File: config.mk
export PLATFORM = asap7
export DESIGN_NAME = led_status
export DESIGN_NICKNAME = d
export VERILOG_FILES = /design/src/rtl/led_status.sv
export SDC_FILE = /design/constraint.sdc
export NUM_CORES = 1
export LEC_CHECK = 0
export ABC_AREA = 0
export BUFFER_PORTS_ARGS = -buffer_cell BUFx3_ASAP7_75t_R
export CAP_MARGIN = 10
export CORE_MARGIN = 1.5
export CORE_UTILIZATION = 62
export CORNER = TC
export CTS_CLUSTER_DIAMETER = 30
export DETAILED_ROUTE_END_ITERATION = 10
export PLACE_DENSITY = 0.8
export SLEW_MARGIN = 10
export SYNTH_ARGS = -nofsm -noshare
export SYNTH_HDL_FRONTEND = slang
export SYNTH_SLANG_ARGS = --single-unit
File: constraint.sdc
# times in ps, capacitances in fF
create_clock -name clk_1mhz -period 940 [get_ports clk_1mhz]
set_input_delay 94 -clock clk_1mhz [delete_from_list [all_inputs] [get_ports clk_1mhz]]
set_output_delay 94 -clock clk_1mhz [all_outputs]
set_load 3 [all_outputs]
File: src/rtl/led_status.sv
// rtl/led_status.sv - status LED sequencer: boot-on, detached-off, activity flash, sleep pattern
// Build option: define LED_STATUS_BREATH_EN for PWM breathing in SLEEP; otherwise SLEEP blinks 1 cycle in 8.
module led_status #(
  parameter int BOOT_CYCLES  = 1048576,
  parameter int FLASH_CYCLES = 32768,
  parameter int PWM_BITS     = 8,
  parameter int BREATH_STEP  = 2048
) (
  input  logic       clk_1mhz,
  input  logic       rstn,
  input  logic       sleep_i,
  input  logic       dp_pu_i,
  input  logic       act_tgl_i,
  output logic       led_o,
  output logic [1:0] state_o
);

  localparam int BW = $clog2(BOOT_CYCLES) + 1;
  localparam int FW = $clog2(FLASH_CYCLES) + 1;
  localparam logic [BW-1:0] BOOT_LAST  = BW'(BOOT_CYCLES - 1);
  localparam logic [FW-1:0] FLASH_LOAD = FW'(FLASH_CYCLES);

  typedef enum logic [1:0] {
    ST_BOOT     = 2'b00,
    ST_DETACHED = 2'b01,
    ST_AWAKE    = 2'b10,
    ST_SLEEP    = 2'b11
  } state_e;

  // Counters below assume room for at least one decrement/wrap.
  if (BOOT_CYCLES < 2 || FLASH_CYCLES < 2 || PWM_BITS < 2 || BREATH_STEP < 2) begin : g_bad_params
    $error("led_status: all parameters must be >= 2");
  end

  // Input synchronisers; the activity toggle gets a third flop for edge detection.
  logic sleep_q1, sleep_q2;
  logic pu_q1, pu_q2;
  logic act_q1, act_q2, act_q3;
  logic act_ev;

  state_e        state_q, state_d, exit_st;
  logic          led_q, led_d;
  logic [BW-1:0] boot_q, boot_d;
  logic [FW-1:0] flash_q, flash_d;
  logic          sleep_led_d;

`ifdef LED_STATUS_BREATH_EN
  localparam int SW = $clog2(BREATH_STEP) + 1;
  localparam logic [SW-1:0]       STEP_LAST = SW'(BREATH_STEP - 1);
  localparam logic [PWM_BITS-1:0] DUTY_MAX  = '1;

  logic [PWM_BITS-1:0] pwm_q, pwm_d;
  logic [PWM_BITS-1:0] duty_q, duty_d;
  logic                dir_q, dir_d;   // 0 = rising, 1 = falling
  logic [SW-1:0]       step_q, step_d;
`else
  logic [2:0]          blink_q, blink_d;
`endif

  assign act_ev  = act_q2 ^ act_q3;
  assign led_o   = led_q;
  assign state_o = state_q;

  // Two-flop synchronisation of the asynchronous levels and the activity toggle.
  always_ff @(posedge clk_1mhz or negedge rstn) begin
    if (!rstn) begin
      sleep_q1 <= 1'b0;
      sleep_q2 <= 1'b0;
      pu_q1    <= 1'b0;
      pu_q2    <= 1'b0;
      act_q1   <= 1'b0;
      act_q2   <= 1'b0;
      act_q3   <= 1'b0;
    end else begin
      sleep_q1 <= sleep_i;
      sleep_q2 <= sleep_q1;
      pu_q1    <= dp_pu_i;
      pu_q2    <= pu_q1;
      act_q1   <= act_tgl_i;
      act_q2   <= act_q1;
      act_q3   <= act_q2;
    end
  end

  // Next-state, counter and LED computation; the LED is derived from next-state values
  // so that it changes on the same edge as the state.
  always_comb begin
    state_d     = state_q;
    boot_d      = boot_q;
    flash_d     = '0;
    led_d       = led_q;
    sleep_led_d = 1'b0;

    // Detached beats sleep, which beats awake.
    if (!pu_q2)        exit_st = ST_DETACHED;
    else if (sleep_q2) exit_st = ST_SLEEP;
    else               exit_st = ST_AWAKE;

    if (state_q == ST_BOOT) begin
      if (boot_q == BOOT_LAST) state_d = exit_st;
      else                     boot_d  = boot_q + 1'b1;
    end else begin
      state_d = exit_st;
    end

    // Activity flash lives only in AWAKE; activity during BOOT or on entry to SLEEP is dropped.
    if (state_d == ST_AWAKE) begin
      if (act_ev && state_q != ST_BOOT) flash_d = FLASH_LOAD;
      else if (flash_q != '0)           flash_d = flash_q - 1'b1;
    end

`ifdef LED_STATUS_BREATH_EN
    // Breathing restarts from dark on every entry to SLEEP.
    pwm_d  = '0;
    duty_d = '0;
    dir_d  = 1'b0;
    step_d = '0;
    if (state_q == ST_SLEEP && state_d == ST_SLEEP) begin
      pwm_d  = pwm_q + 1'b1;
      duty_d = duty_q;
      dir_d  = dir_q;
      if (step_q == STEP_LAST) begin
        if (!dir_q) begin
          if (duty_q == DUTY_MAX) begin
            dir_d  = 1'b1;
            duty_d = DUTY_MAX - 1'b1;
          end else begin
            duty_d = duty_q + 1'b1;
          end
        end else begin
          if (duty_q == '0) begin
            dir_d  = 1'b0;
            duty_d = PWM_BITS'(1);
          end else begin
            duty_d = duty_q - 1'b1;
          end
        end
      end else begin
        step_d = step_q + 1'b1;
      end
    end
    sleep_led_d = (pwm_d < duty_d);
`else
    blink_d     = blink_q + 1'b1;
    sleep_led_d = (blink_d == 3'd0);
`endif

    case (state_d)
      ST_BOOT:     led_d = 1'b1;
      ST_DETACHED: led_d = 1'b0;
      ST_AWAKE:    led_d = (flash_d == '0);
      default:     led_d = sleep_led_d;
    endcase
  end

  // State, LED and pattern counter registers.
  always_ff @(posedge clk_1mhz or negedge rstn) begin
    if (!rstn) begin
      state_q <= ST_BOOT;
      led_q   <= 1'b0;
      boot_q  <= '0;
      flash_q <= '0;
`ifdef LED_STATUS_BREATH_EN
      pwm_q   <= '0;
      duty_q  <= '0;
      dir_q   <= 1'b0;
      step_q  <= '0;
`else
      blink_q <= '0;
`endif
    end else begin
      state_q <= state_d;
      led_q   <= led_d;
      boot_q  <= boot_d;
      flash_q <= flash_d;
`ifdef LED_STATUS_BREATH_EN
      pwm_q   <= pwm_d;
      duty_q  <= duty_d;
      dir_q   <= dir_d;
      step_q  <= step_d;
`else
      blink_q <= blink_d;
`endif
    end
  end

endmodule

==> results of run 1 <==
-- cells in the mapped netlist, types with 2 or more instances --
library cell / count
AND2x2: 15
XOR2x2: 11
AND2x4: 4
OA21x2: 9
BUFx6f: 2
XNOR2x2: 14
OR5x1: 2
NOR2x1: 6
AND4x1: 9
OR2x2: 3
AND5x1: 4
OR4x1: 7
AOI21x1: 7
NAND2x1: 4
BUFx3: 2
NOR3x1: 3
OAI21x1: 6
DFFASRHQNx1: 50
AND3x1: 11
INVx1: 17
OA211x2: 2
OR3x1: 7
-- kinds of logic (layout without fill, tap and decap cells) --
kind of cell           count (synthesis)  count (layout)  share of synthesized area, %
AO/OA/AOI/OAI                         27              27                          9.07
XOR/XNOR                              25              25                          11.3
buffers and inverters                 22              32                          3.63
flip-flops                            50              50                          53.6
other                                  1              50                         0.124
AND/OR/NAND/NOR                       77              77                          22.3
-- sequential cells by signal (all words and copies together), names as in the netlist --
register,cells
act_q1,1
act_q2,1
act_q3,1
blink_q,3
boot_q,21
flash_q,16
led_o,1
pu_q1,1
pu_q2,1
sleep_q1,1
sleep_q2,1
state_o,2
-- critical path, stage by stage, from the launching register on --
cell and delay [ps]:
DFFASRHQNx1 85, OR4x1 67, OR3x1 38, OAI21x1 56, AND5x2 79, OA21x2 31
-- power groups by stage --
| stage | Sequential, mW | Combinational, mW | Clock, mW |
|---|---|---|---|
| after floorplan | 0.0399 | 0.00186 | 0 |
| after global placement | 0.0400 | 0.00341 | 0 |
| after detailed placement | 0.0400 | 0.00344 | 0 |
| after CTS | 0.0385 | 0.00344 | 0.0321 |
| after global routing | 0.0385 | 0.00378 | 0.0337 |
| final | 0.0385 | 0.00348 | 0.0316 |
-- per-layer routing --
metal | routed length (um) | GRT usage (%) | vias to the layer above | share of wire (%)
M7 | 0 | 0 | - | 0
M6 | 0 | 0 | 0 | 0
M5 | 8 | 1.39 | 0 | 1.7
M4 | 31 | 1.85 | 8 | 6.7
M3 | 247 | 11.3 | 74 | 53
M2 | 177 | 11.2 | 1125 | 38
M1 | - | - | 754 | -
-- through the flow --
stage	instance area [um^2]	worst slack (ps)
2_1_floorplan	37.5	628
3_3_place_gp	39.2	582
3_5_place_dp	39.2	575
4_1_cts	39.9	564
5_1_grt	39.9	551
6_report	39.9	563
-- final cells by class --
| class | count | share of cell area [%] |
|---|---|---|
| Inverter | 17 | 1.86 |
| Sequential cell | 50 | 47.5 |
| Tap cell | 54 | 3.94 |
| Clock buffer | 6 | 1.42 |
| Tie cell | 50 | 5.48 |
| Clock inverter | 2 | 0.475 |
| Timing Repair Buffer | 7 | 1.53 |
| Multi-Input combinational cell | 129 | 37.8 |
-- worst max-delay path by stage --
stage          startpoint           to  slack [ps]
5_1_grt         boot_q[0]  flash_q[11]         551
4_1_cts         boot_q[0]  flash_q[11]         564
2_1_floorplan   boot_q[0]   flash_q[3]         628
6_report        boot_q[0]   flash_q[7]         563
3_5_place_dp    boot_q[0]   flash_q[3]         575
3_3_place_gp    boot_q[0]  flash_q[11]         582
-- cells in the final DEF, fill, tap and decap left out --
master / count
OR5x1: 2
OR4x1: 7
BUFx2: 5
TIEHIx1: 50
BUFx10: 1
NOR3x1: 3
OA31x2: 1
OA211x2: 2
AND2x2: 15
DFFASRHQNx1: 50
INVx6: 1
AO21x1: 1
NAND3x1: 1
OAI21x1: 6
AND2x4: 4
XNOR2x2: 14
AO31x2: 1
OA21x2: 9
OR3x1: 7
BUFx3: 7
AND3x1: 11
NOR2x1: 6
XOR2x2: 11
INVx1: 17
OR2x2: 3
INVx3: 1
AND5x1: 4
NAND2x1: 4
AND4x1: 9
AND5x2: 1
AOI21x1: 7
==> impl_metrics.csv, run 1 <==
group,metric,value,unit
outcome,outcome,"finished clean",
grt,grt_usage,5.32,%
floorplanning,die_area,111,um^2
grt,grt_first_pass_wirelength,779,um
min_path,min_from,"sleep_i",
floorplanning,core,54.7,um^2
run,drv_cap,0,
sta,tns,0,ps
final_layout,finish.utilization,73.0,%
yosys,postSynthCellCount,202,
yosys,yosys_warnings,1,
power_and_ir_drop,power,73.6,uW
yosys,ys_types,29,
floorplanning,die_x,10.6,um
clock_tree,cts_buffers,5,
power_and_ir_drop,p_sw_share,32.1,%
clock_tree,cts_tree,"built",
detailed_routing,firstDrtPassIters,4,
critical_path,startpoint_type,"register",
final_layout,syn_to_final_growth,12.9,%
detailed_routing,vias_per_cell,6.23,
sta,period_share,40.1,%
clock_tree,root_buffer,"BUFx2",
placement,io_buffers,7,
critical_path,cp.arrival,418,ps
yosys,syn_area,35.4,um^2
power_and_ir_drop,seqPwrFrac,52.3,%
power_and_ir_drop,power_frac_comb,4.7,%
detailed_routing,drc,0,
sta,clock_skew,6.90,ps
clock_tree,postCtsHoldBufs,0,
yosys,yosys.area.top_type,"DFFASRHQNx1",
critical_path,rrSetupSlack,563,ps
floorplanning,row_count,27,
yosys,ys_top_cells_by_area,"DFFASRHQNx1 (54%), XNOR2x2 (6.3%), XOR2x2 (5.0%)",
grt,grt_pass1_vias,1804,
power_and_ir_drop,p_sw,23.6,uW
power_and_ir_drop,clkPwrFrac,43.0,%
yosys,synthFlopType,"DFFASRHQNx1",
critical_path,r2r_cells,5,
power_and_ir_drop,p_per_area,1840,nW/um^2
critical_path,cp.required,981,ps
clock_tree,insertion_delay,58,ps
floorplanning,die_h,10.6,um
sta,drv_slew,0,
clock_tree,cts_setup_buffers,0,
final_layout,nNetsFinal,265,
floorplanning,start_util,64.6,%
sta,post-route-min-period,377,ps
detailed_routing,wl_per_cell,1.48,um
critical_path,r2r_start,"boot_q[0]",
detailed_routing,drtIter0Drc,49,
final_layout,drive_gt1_share,29.1,%
min_path,hold_path_depth,1,
sta,whs,25.5,ps
detailed_routing,routed_wl,465,um
sta,setup_viol,0,
clock_tree,cts-resized-gates,0,
min_path,worst_hold_path.endpoint,"sleep_q1",
final_layout,final-seq-area,19.0,um^2
min_path,min_path_type,"input port to register",
yosys,syn_area_per_cell,0.175,um^2
final_layout,finalNonFillerCells,315,
final_layout,diodes,0,
critical_path,crit_type,"register to register",
final_layout,fillers,278,
power_and_ir_drop,p_leak,30.2,nW
grt,grt-ovfl-total,0,
power_and_ir_drop,p_int,49.9,uW
placement,dp_cells,307,
critical_path,end_kind,"register",
yosys,seq_area_frac_synth,53.6,%
final_layout,multi_input_area,15.1,um^2
sta,tightest_slew,148,ps
clock_tree,clockBufferDepth,2,
sta,rsz0062_at_grt,"false",
yosys,synth_top_area_share,53.6,%
detailed_routing,num_vias,1961,
critical_path,r2r_end,"flash_q[7]",
placement,hpwl,341,um
detailed_routing,drtAntennaViolNets,0,
clock_tree,cts.sinks,50,
yosys,ys_seq_elements,50,
yosys,synthArstFlopShare,100,%
sta,max_freq,2650,MHz
clock_tree,h-tree-depth,2,
floorplanning,ios,8,
clock_tree,path_clk_slew,46,ps
critical_path,path_max_fanout,16,
grt,grt_start_max_net_pins,51,
sta,finalHoldViolCount,0,
placement,globalplace.congestion,0.533,
power_and_ir_drop,ir_worst_vdd,821,uV
sta,slew_headroom,53.8,%
(Power assumes the default switching activity.)
==> run 2, diff against run 1 <==
--- a/config.mk
+++ b/config.mk
@@ -5,7 +5,7 @@
 export SDC_FILE = /design/constraint.sdc
 export NUM_CORES = 1
 export LEC_CHECK = 0
-export ABC_AREA = 0
+export ABC_AREA = 1
 export BUFFER_PORTS_ARGS = -buffer_cell BUFx3_ASAP7_75t_R
 export CAP_MARGIN = 10
 export CORE_MARGIN = 1.5
==> constraint.sdc (replaced) <==
# times in ps, capacitances in fF
create_clock -name clk_1mhz -period 370 [get_ports clk_1mhz]
set_input_delay 37 -clock clk_1mhz [delete_from_list [all_inputs] [get_ports clk_1mhz]]
set_output_delay 37 -clock clk_1mhz [all_outputs]
set_load 3 [all_outputs]
==> run 2 against run 1 <==
  * Clock skew grew 0.081 ps
  * Fmax grew 11%
  * Clock-buffer cell count grew 1
  * Critical endpoint is now flash_q[11]
  * Hold slack lost 14 ps
==> impl_metrics.csv, run 2 <==
group,metric,value,unit
outcome,outcome,"finished clean",
sta,max_freq,2950,MHz
sta,tightest_slew,146,ps
yosys,seq_area_frac_synth,48.7,%
floorplanning,die_x,10.9,um
run,drv_cap,0,
yosys,ys_top_cells_by_area,"DFFASRHQNx1 (49%), NOR2x1 (8.5%), XOR2x2 (8.2%)",
critical_path,end_kind,"register",
floorplanning,die_h,10.9,um
final_layout,fillers,305,
yosys,syn_area_per_cell,0.150,um^2
final_layout,fin_area,44.9,um^2
clock_tree,cts_buffers,5,
clock_tree,cts_setup_buffers,0,
sta,slew_headroom,54.3,%
detailed_routing,drtIter0Drc,39,
clock_tree,cts.sinks,50,
sta,rsz0062_at_grt,"false",
detailed_routing,wl_per_cell,1.35,um
critical_path,cp.required,410,ps
final_layout,nNetsFinal,339,
grt,grt-ovfl-total,0,
floorplanning,core,59.6,um^2
placement,io_buffers,7,
grt,grt_first_pass_wirelength,899,um
yosys,synthFlopType,"DFFASRHQNx1",
detailed_routing,num_vias,2258,
yosys,synth_top_area_share,48.7,%
min_path,min_path_type,"input port to asynchronous set/reset pin",
critical_path,startpoint_type,"register",
sta,drv_slew,0,
power_and_ir_drop,power,194,uW
yosys,yosysMostFrequentCell,"DFFASRHQNx1",
critical_path,crit_type,"register to register",
grt,grt_start_max_net_pins,51,
detailed_routing,routed_wl,528,um
final_layout,drive_gt1_share,24.2,%
clock_tree,h-tree-depth,2,
floorplanning,row_count,28,
detailed_routing,drc,0,
final_layout,diodes,0,
sta,post-route-min-period,339,ps
detailed_routing,firstDrtPassIters,3,
floorplanning,start_util,65.2,%
power_and_ir_drop,p_leak,33.0,nW
final_layout,regMostFlops,"boot_q",
critical_path,cp.arrival,379,ps
yosys,ys_seq_elements,50,
final_layout,largest_registers,"boot_q: 21 flops, flash_q: 16 flops, blink_q: 3 flops",
sta,tns,0,ps
clock_tree,clockBufferDepth,2,
sta,period_share,91.6,%
final_layout,layout_common_cells,"DFFASRHQNx1 (50), TIEHIx1 (50), INVx1 (40)",
critical_path,path_max_fanout,8,
yosys,synthArstFlopShare,100,%
placement,hpwl,406,um
sta,setup_viol,0,
clock_tree,root_buffer,"BUFx2",
placement,placed_cell_area,43.4,um^2
clock_tree,cts_tree,"built",
final_layout,syn_to_final_growth,15.5,%
sta,finalHoldViolCount,0,
final_layout,largest_register_ffs,21,
grt,grt_usage,5.62,%
sta,clock_skew,6.98,ps
yosys,syn_area,38.9,um^2
power_and_ir_drop,p_per_area,4320,nW/um^2
detailed_routing,drtAntennaViolNets,0,
detailed_routing,vias_per_cell,5.77,
floorplanning,die_area,119,um^2
grt,grt_pass1_vias,2093,
yosys,yosys.area.top_type,"DFFASRHQNx1",
clock_tree,insertion_delay,58,ps
yosys,yosys-top-cells-count,"DFFASRHQNx1 (50), INVx1 (40), NOR2x1 (38)",
critical_path,rrSetupSlack,31,ps
floorplanning,ios,8,
yosys,postSynthCellCount,260,
clock_tree,path_clk_slew,45,ps
yosys,ys_types,24,
power_and_ir_drop,ir_worst_vdd,1600,uV
placement,globalplace.congestion,0.542,
yosys,yosys_warnings,1,
-- run 2: changes by cell type in the layout (fill, tap and decap cells not counted), sizes merged, moves of 6 or more --
cell,delta
NAND2,+33
XOR2,+9
INV,+24
NOR2,+35
OA21,-6
XNOR2,-12
OR4,-6
AND4,-9
OR3,-7
BUF,+13
-- run 2: path summary, 6_finish.rpt --
check	from	to	depth (start not counted)
setup / recovery	flash_q[0]	flash_q[11]	9
hold / removal	rstn	boot_q[11]	2
setup reg to reg	flash_q[0]	flash_q[11]	9
hold reg to reg	act_q1	act_q2	1
max in group asynchronous	rstn	boot_q[1]	2
min in group clk_1mhz	act_tgl_i	act_q1	4
-- run 2: final cells by class --
class	count	area [um^2]	area share, %
Timing Repair Buffer	19	1.52	3.38
Tie cell	50	2.19	4.87
Clock buffer	7	0.744	1.66
Inverter	42	1.90	4.22
Multi-Input combinational cell	166	17.9	39.9
Clock inverter	1	0.0875	0.195
Sequential cell	50	19.0	42.2
Tap cell	56	1.63	3.64
-- run 2: critical path, cell delays in order, from the launching register on --
cell,delay [ps]
DFFASRHQNx1,84
NAND2x2,30
NOR2x2,20
NAND2x2,25
NOR2x2,24
AOI21x1,54
INVx4,19
NOR2x1,26
INVx1,22
AOI21x1,16
-- run 2: cell families (layout without fill, tap and decap cells) --
group,Yosys count,in the layout,synth area share (%)
flip-flops,50,50,48.7
AO/OA/AOI/OAI,31,31,9.71
buffers and inverters,43,69,5.10
other,1,50,0.112
AND/OR/NAND/NOR,113,113,27.3
XOR/XNOR,22,22,9.07
-- run 2: through the flow --
step / cells / util [%] / hold slack [ps] / worst slack (ps)
2_1_floorplan: 309 / - / 15.8 / 55.2
3_3_place_gp: 373 / 72.7 / 41.1 / 40.9
3_5_place_dp: 373 / 72.7 / 41.1 / 34.8
4_1_cts: 388 / 75.0 / 1.70 / 30.0
5_1_grt: 391 / 75.4 / 12.8 / 11.8
6_report: 391 / 75.4 / 11.8 / 31.0
-- run 2: metal layers --
layer,wire length [um],track usage (%)
M2,219,12.8
M3,261,11.3
M4,35,1.40
M5,11,1.85
M6,0,0
M7,0,0
-- run 2: timing repair --
action,CTS,global route
endpoints found under the hold margin,52,3
hold buffers,7,3
gates resized for setup,0,0
-- run 2: power breakdown --
| part | internal [mW] | total (mW) | switching (mW) | leakage, nW |
|---|---|---|---|---|
| clock | 0.0355 | 0.0858 | 0.0503 | 0.989 |
| sequential | 0.0970 | 0.0977 | 0.000650 | 7.67 |
| combinational | 0.00258 | 0.0106 | 0.00802 | 24.3 |
| total | 0.135 | 0.194 | 0.0589 | 33.0 |
==> run 3, diff against run 2 <==
==> constraint.sdc (replaced) <==
# times in ps, capacitances in fF
create_clock -name clk_1mhz -period 320 [get_ports clk_1mhz]
set_input_delay 32 -clock clk_1mhz [delete_from_list [all_inputs] [get_ports clk_1mhz]]
set_output_delay 32 -clock clk_1mhz [all_outputs]
set_load 3 [all_outputs]
==> run 3 against run 2 <==
  * Fmax grew 9.7%
  * Utilization grew 1.9 points
  * Sequential power grew 16%
  * Critical path type unchanged
  * Highest routed layer unchanged
  * Critical path depth grew 3
  * Clock-buffer cell count shrank 1
  * Sequential share of layout area shrank 1.1 points
  * Clock power shrank 12%
  * Routed wire length grew 3.2%
==> impl_metrics.csv, run 3 (synthesis gave the netlist of run 2 again) <==
group,metric,value,unit
critical_path,path_buf_inv,1,
sta,finalHoldViolCount,0,
final_layout,finalNonFillerCells,404,
sta,drv_slew,0,
sta,setup_viol,0,
grt,grt_start_max_net_pins,51,
critical_path,cp_cell_sequence,"NAND2x2 > NOR2x1 > NAND2x2 > BUFx3 > NOR2x1 > NAND2x1 > NAND3x1 > AOI21x1 > NAND2x1 > NOR2x1 > NAND2x1 > OAI21x1",
power_and_ir_drop,clkPwrFrac,37.7,%
outcome,outcome,"finished clean",
clock_tree,insertion_delay,57,ps
placement,io_buffers,7,
clock_tree,cts.sinks,50,
detailed_routing,vias_per_cell,5.76,
final_layout,syn_to_final_growth,18.5,%
critical_path,startpoint_type,"register",
placement,hpwl,423,um
detailed_routing,drtAntennaViolNets,0,
detailed_routing,num_vias,2326,
sta,slew_headroom,54.4,%
final_layout,largest_register_ffs,21,
critical_path,crit_slowest_cell,"DFFASRHQNx1",
floorplanning,start_util,65.2,%
sta,post-route-min-period,309,ps
critical_path,path_max_fanout,4,
grt,grt-ovfl-total,0,
detailed_routing,drtIter0Drc,55,
power_and_ir_drop,p_sw_share,32.4,%
floorplanning,die_h,10.9,um
critical_path,end_kind,"register",
placement,placed_cell_area,44.2,um^2
power_and_ir_drop,seqPwrFrac,56.2,%
clock_tree,clockBufferDepth,2,
power_and_ir_drop,p_leak,35.8,nW
clock_tree,path_clk_slew,42,ps
final_layout,layout_common_cells,"DFFASRHQNx1 (50), TIEHIx1 (50), INVx1 (40)",
placement,dp_cells,383,
clock_tree,cts_tree,"built",
detailed_routing,firstDrtPassIters,2,
placement,globalplace.congestion,0.537,
detailed_routing,drc,0,
detailed_routing,routed_wl,545,um
power_and_ir_drop,ir_worst_vdd,1930,uV
critical_path,cp.arrival,349,ps
floorplanning,row_count,28,
sta,max_freq,3240,MHz
sta,tightest_slew,146,ps
critical_path,critPathTopFamily,"simple AND/OR/NAND/NOR gates",
power_and_ir_drop,p_sw,65.1,uW
final_layout,regMostFlops,"boot_q",
sta,rsz0062_at_grt,"true",
power_and_ir_drop,power,201,uW
min_path,min_path_type,"input port to asynchronous set/reset pin",
critical_path,crit_type,"register to register",
final_layout,fin_area,46.1,um^2
critical_path,cp_slowest_stage_delay,83,ps
final_layout,largest_registers,"boot_q: 21 flops, flash_q: 16 flops, blink_q: 3 flops",
sta,period_share,96.6,%
sta,tns,0,ps
detailed_routing,wl_per_cell,1.35,um
floorplanning,ios,8,
clock_tree,h-tree-depth,2,
power_and_ir_drop,p_int,136,uW
floorplanning,die_x,10.9,um
grt,grt_pass1_vias,2131,
power_and_ir_drop,power_frac_comb,6.1,%
final_layout,nNetsFinal,353,
grt,grt_usage,5.92,%
clock_tree,cts_buffers,5,
final_layout,drive_gt1_share,27.9,%
power_and_ir_drop,p_per_area,4360,nW/um^2
run,drv_cap,0,
floorplanning,core,59.6,um^2
floorplanning,die_area,119,um^2
sta,clock_skew,5.56,ps
grt,grt_first_pass_wirelength,930,um
critical_path,cp.required,360,ps
clock_tree,root_buffer,"BUFx2",
final_layout,diodes,0,
-- run 3: cell types whose count changed in the layout (fill, tap and decap cells not counted), sizes merged --
cell / before / now
BUF: 26 / 39
-- run 3: worst register-to-register path, stage by stage (launching register included) --
cell and delay (ps):
DFFASRHQNx1 83, NAND2x2 23, NOR2x1 24, NAND2x2 20, BUFx3 25, NOR2x1 13
NAND2x1 25, NAND3x1 16, AOI21x1 16, NAND2x1 12, NOR2x1 14, NAND2x1 10
OAI21x1 12
-- run 3: metal layers --
| metal | up-vias | global-route usage (%) | wire [um] |
|---|---|---|---|
| M7 | - | 0 | 0 |
| M6 | 0 | 0 | 0 |
| M5 | 0 | 1.34 | 8 |
| M4 | 12 | 1.96 | 51 |
| M3 | 103 | 11.3 | 271 |
| M2 | 1294 | 14.4 | 214 |
| M1 | 917 | - | - |
-- run 3: through the flow --
step / utilization [%] / setup WS [ps] / hold slack (ps)
floorplan: - / 5.19 / 10.8
global placement: 74.2 / 14.4 / 36.1
detailed placement: 74.2 / 10.2 / 36.1
CTS: 76.3 / 5.22 / 8.35
global route: 77.3 / -1.66 / 8.00
finish: 77.3 / 11.0 / 5.40
-- run 3: what timing repair did --
item / 4_1_cts / 5_1_grt
hold endpoints to repair: 53 / 0
setup endpoints to repair: 0 / 2
hold buffers: 10 / 0
setup buffers: 0 / 4
resized for setup: 0 / 3
-- run 3: worst paths after layout --
kind	startpoint	endpoint	slack, ps	cells after the start
max in group asynchronous	rstn	flash_q[7]	277	2
min in group clk_1mhz	act_tgl_i	act_q1	18	4
min	rstn	boot_q[14]	5	2
max	flash_q[4]	led_o	11	12
max reg2reg	flash_q[4]	led_o	11	12
min reg2reg	act_q1	act_q2	45	1
-- run 3: power groups by stage --
stage	clock network [mW]	registers [mW]	logic, mW
3_3_place_gp	0	0.117	0.00988
4_1_cts	0.0767	0.113	0.0120
5_1_grt	0.0844	0.113	0.0132
3_5_place_dp	0	0.117	0.00995
2_1_floorplan	0	0.117	0.00537
6_report	0.0758	0.113	0.0122
-- run 3: layout make-up --
cell class | instances | area [um^2]
clock inverter | 1 | 0.0875
fill | 312 | 13.5
tie | 50 | 2.19
inverter | 42 | 1.90
tap | 56 | 1.63
clock buffer | 6 | 0.437
sequential | 50 | 19.0
multi-input combinational | 166 | 18.1
timing repair buffer | 33 | 2.80
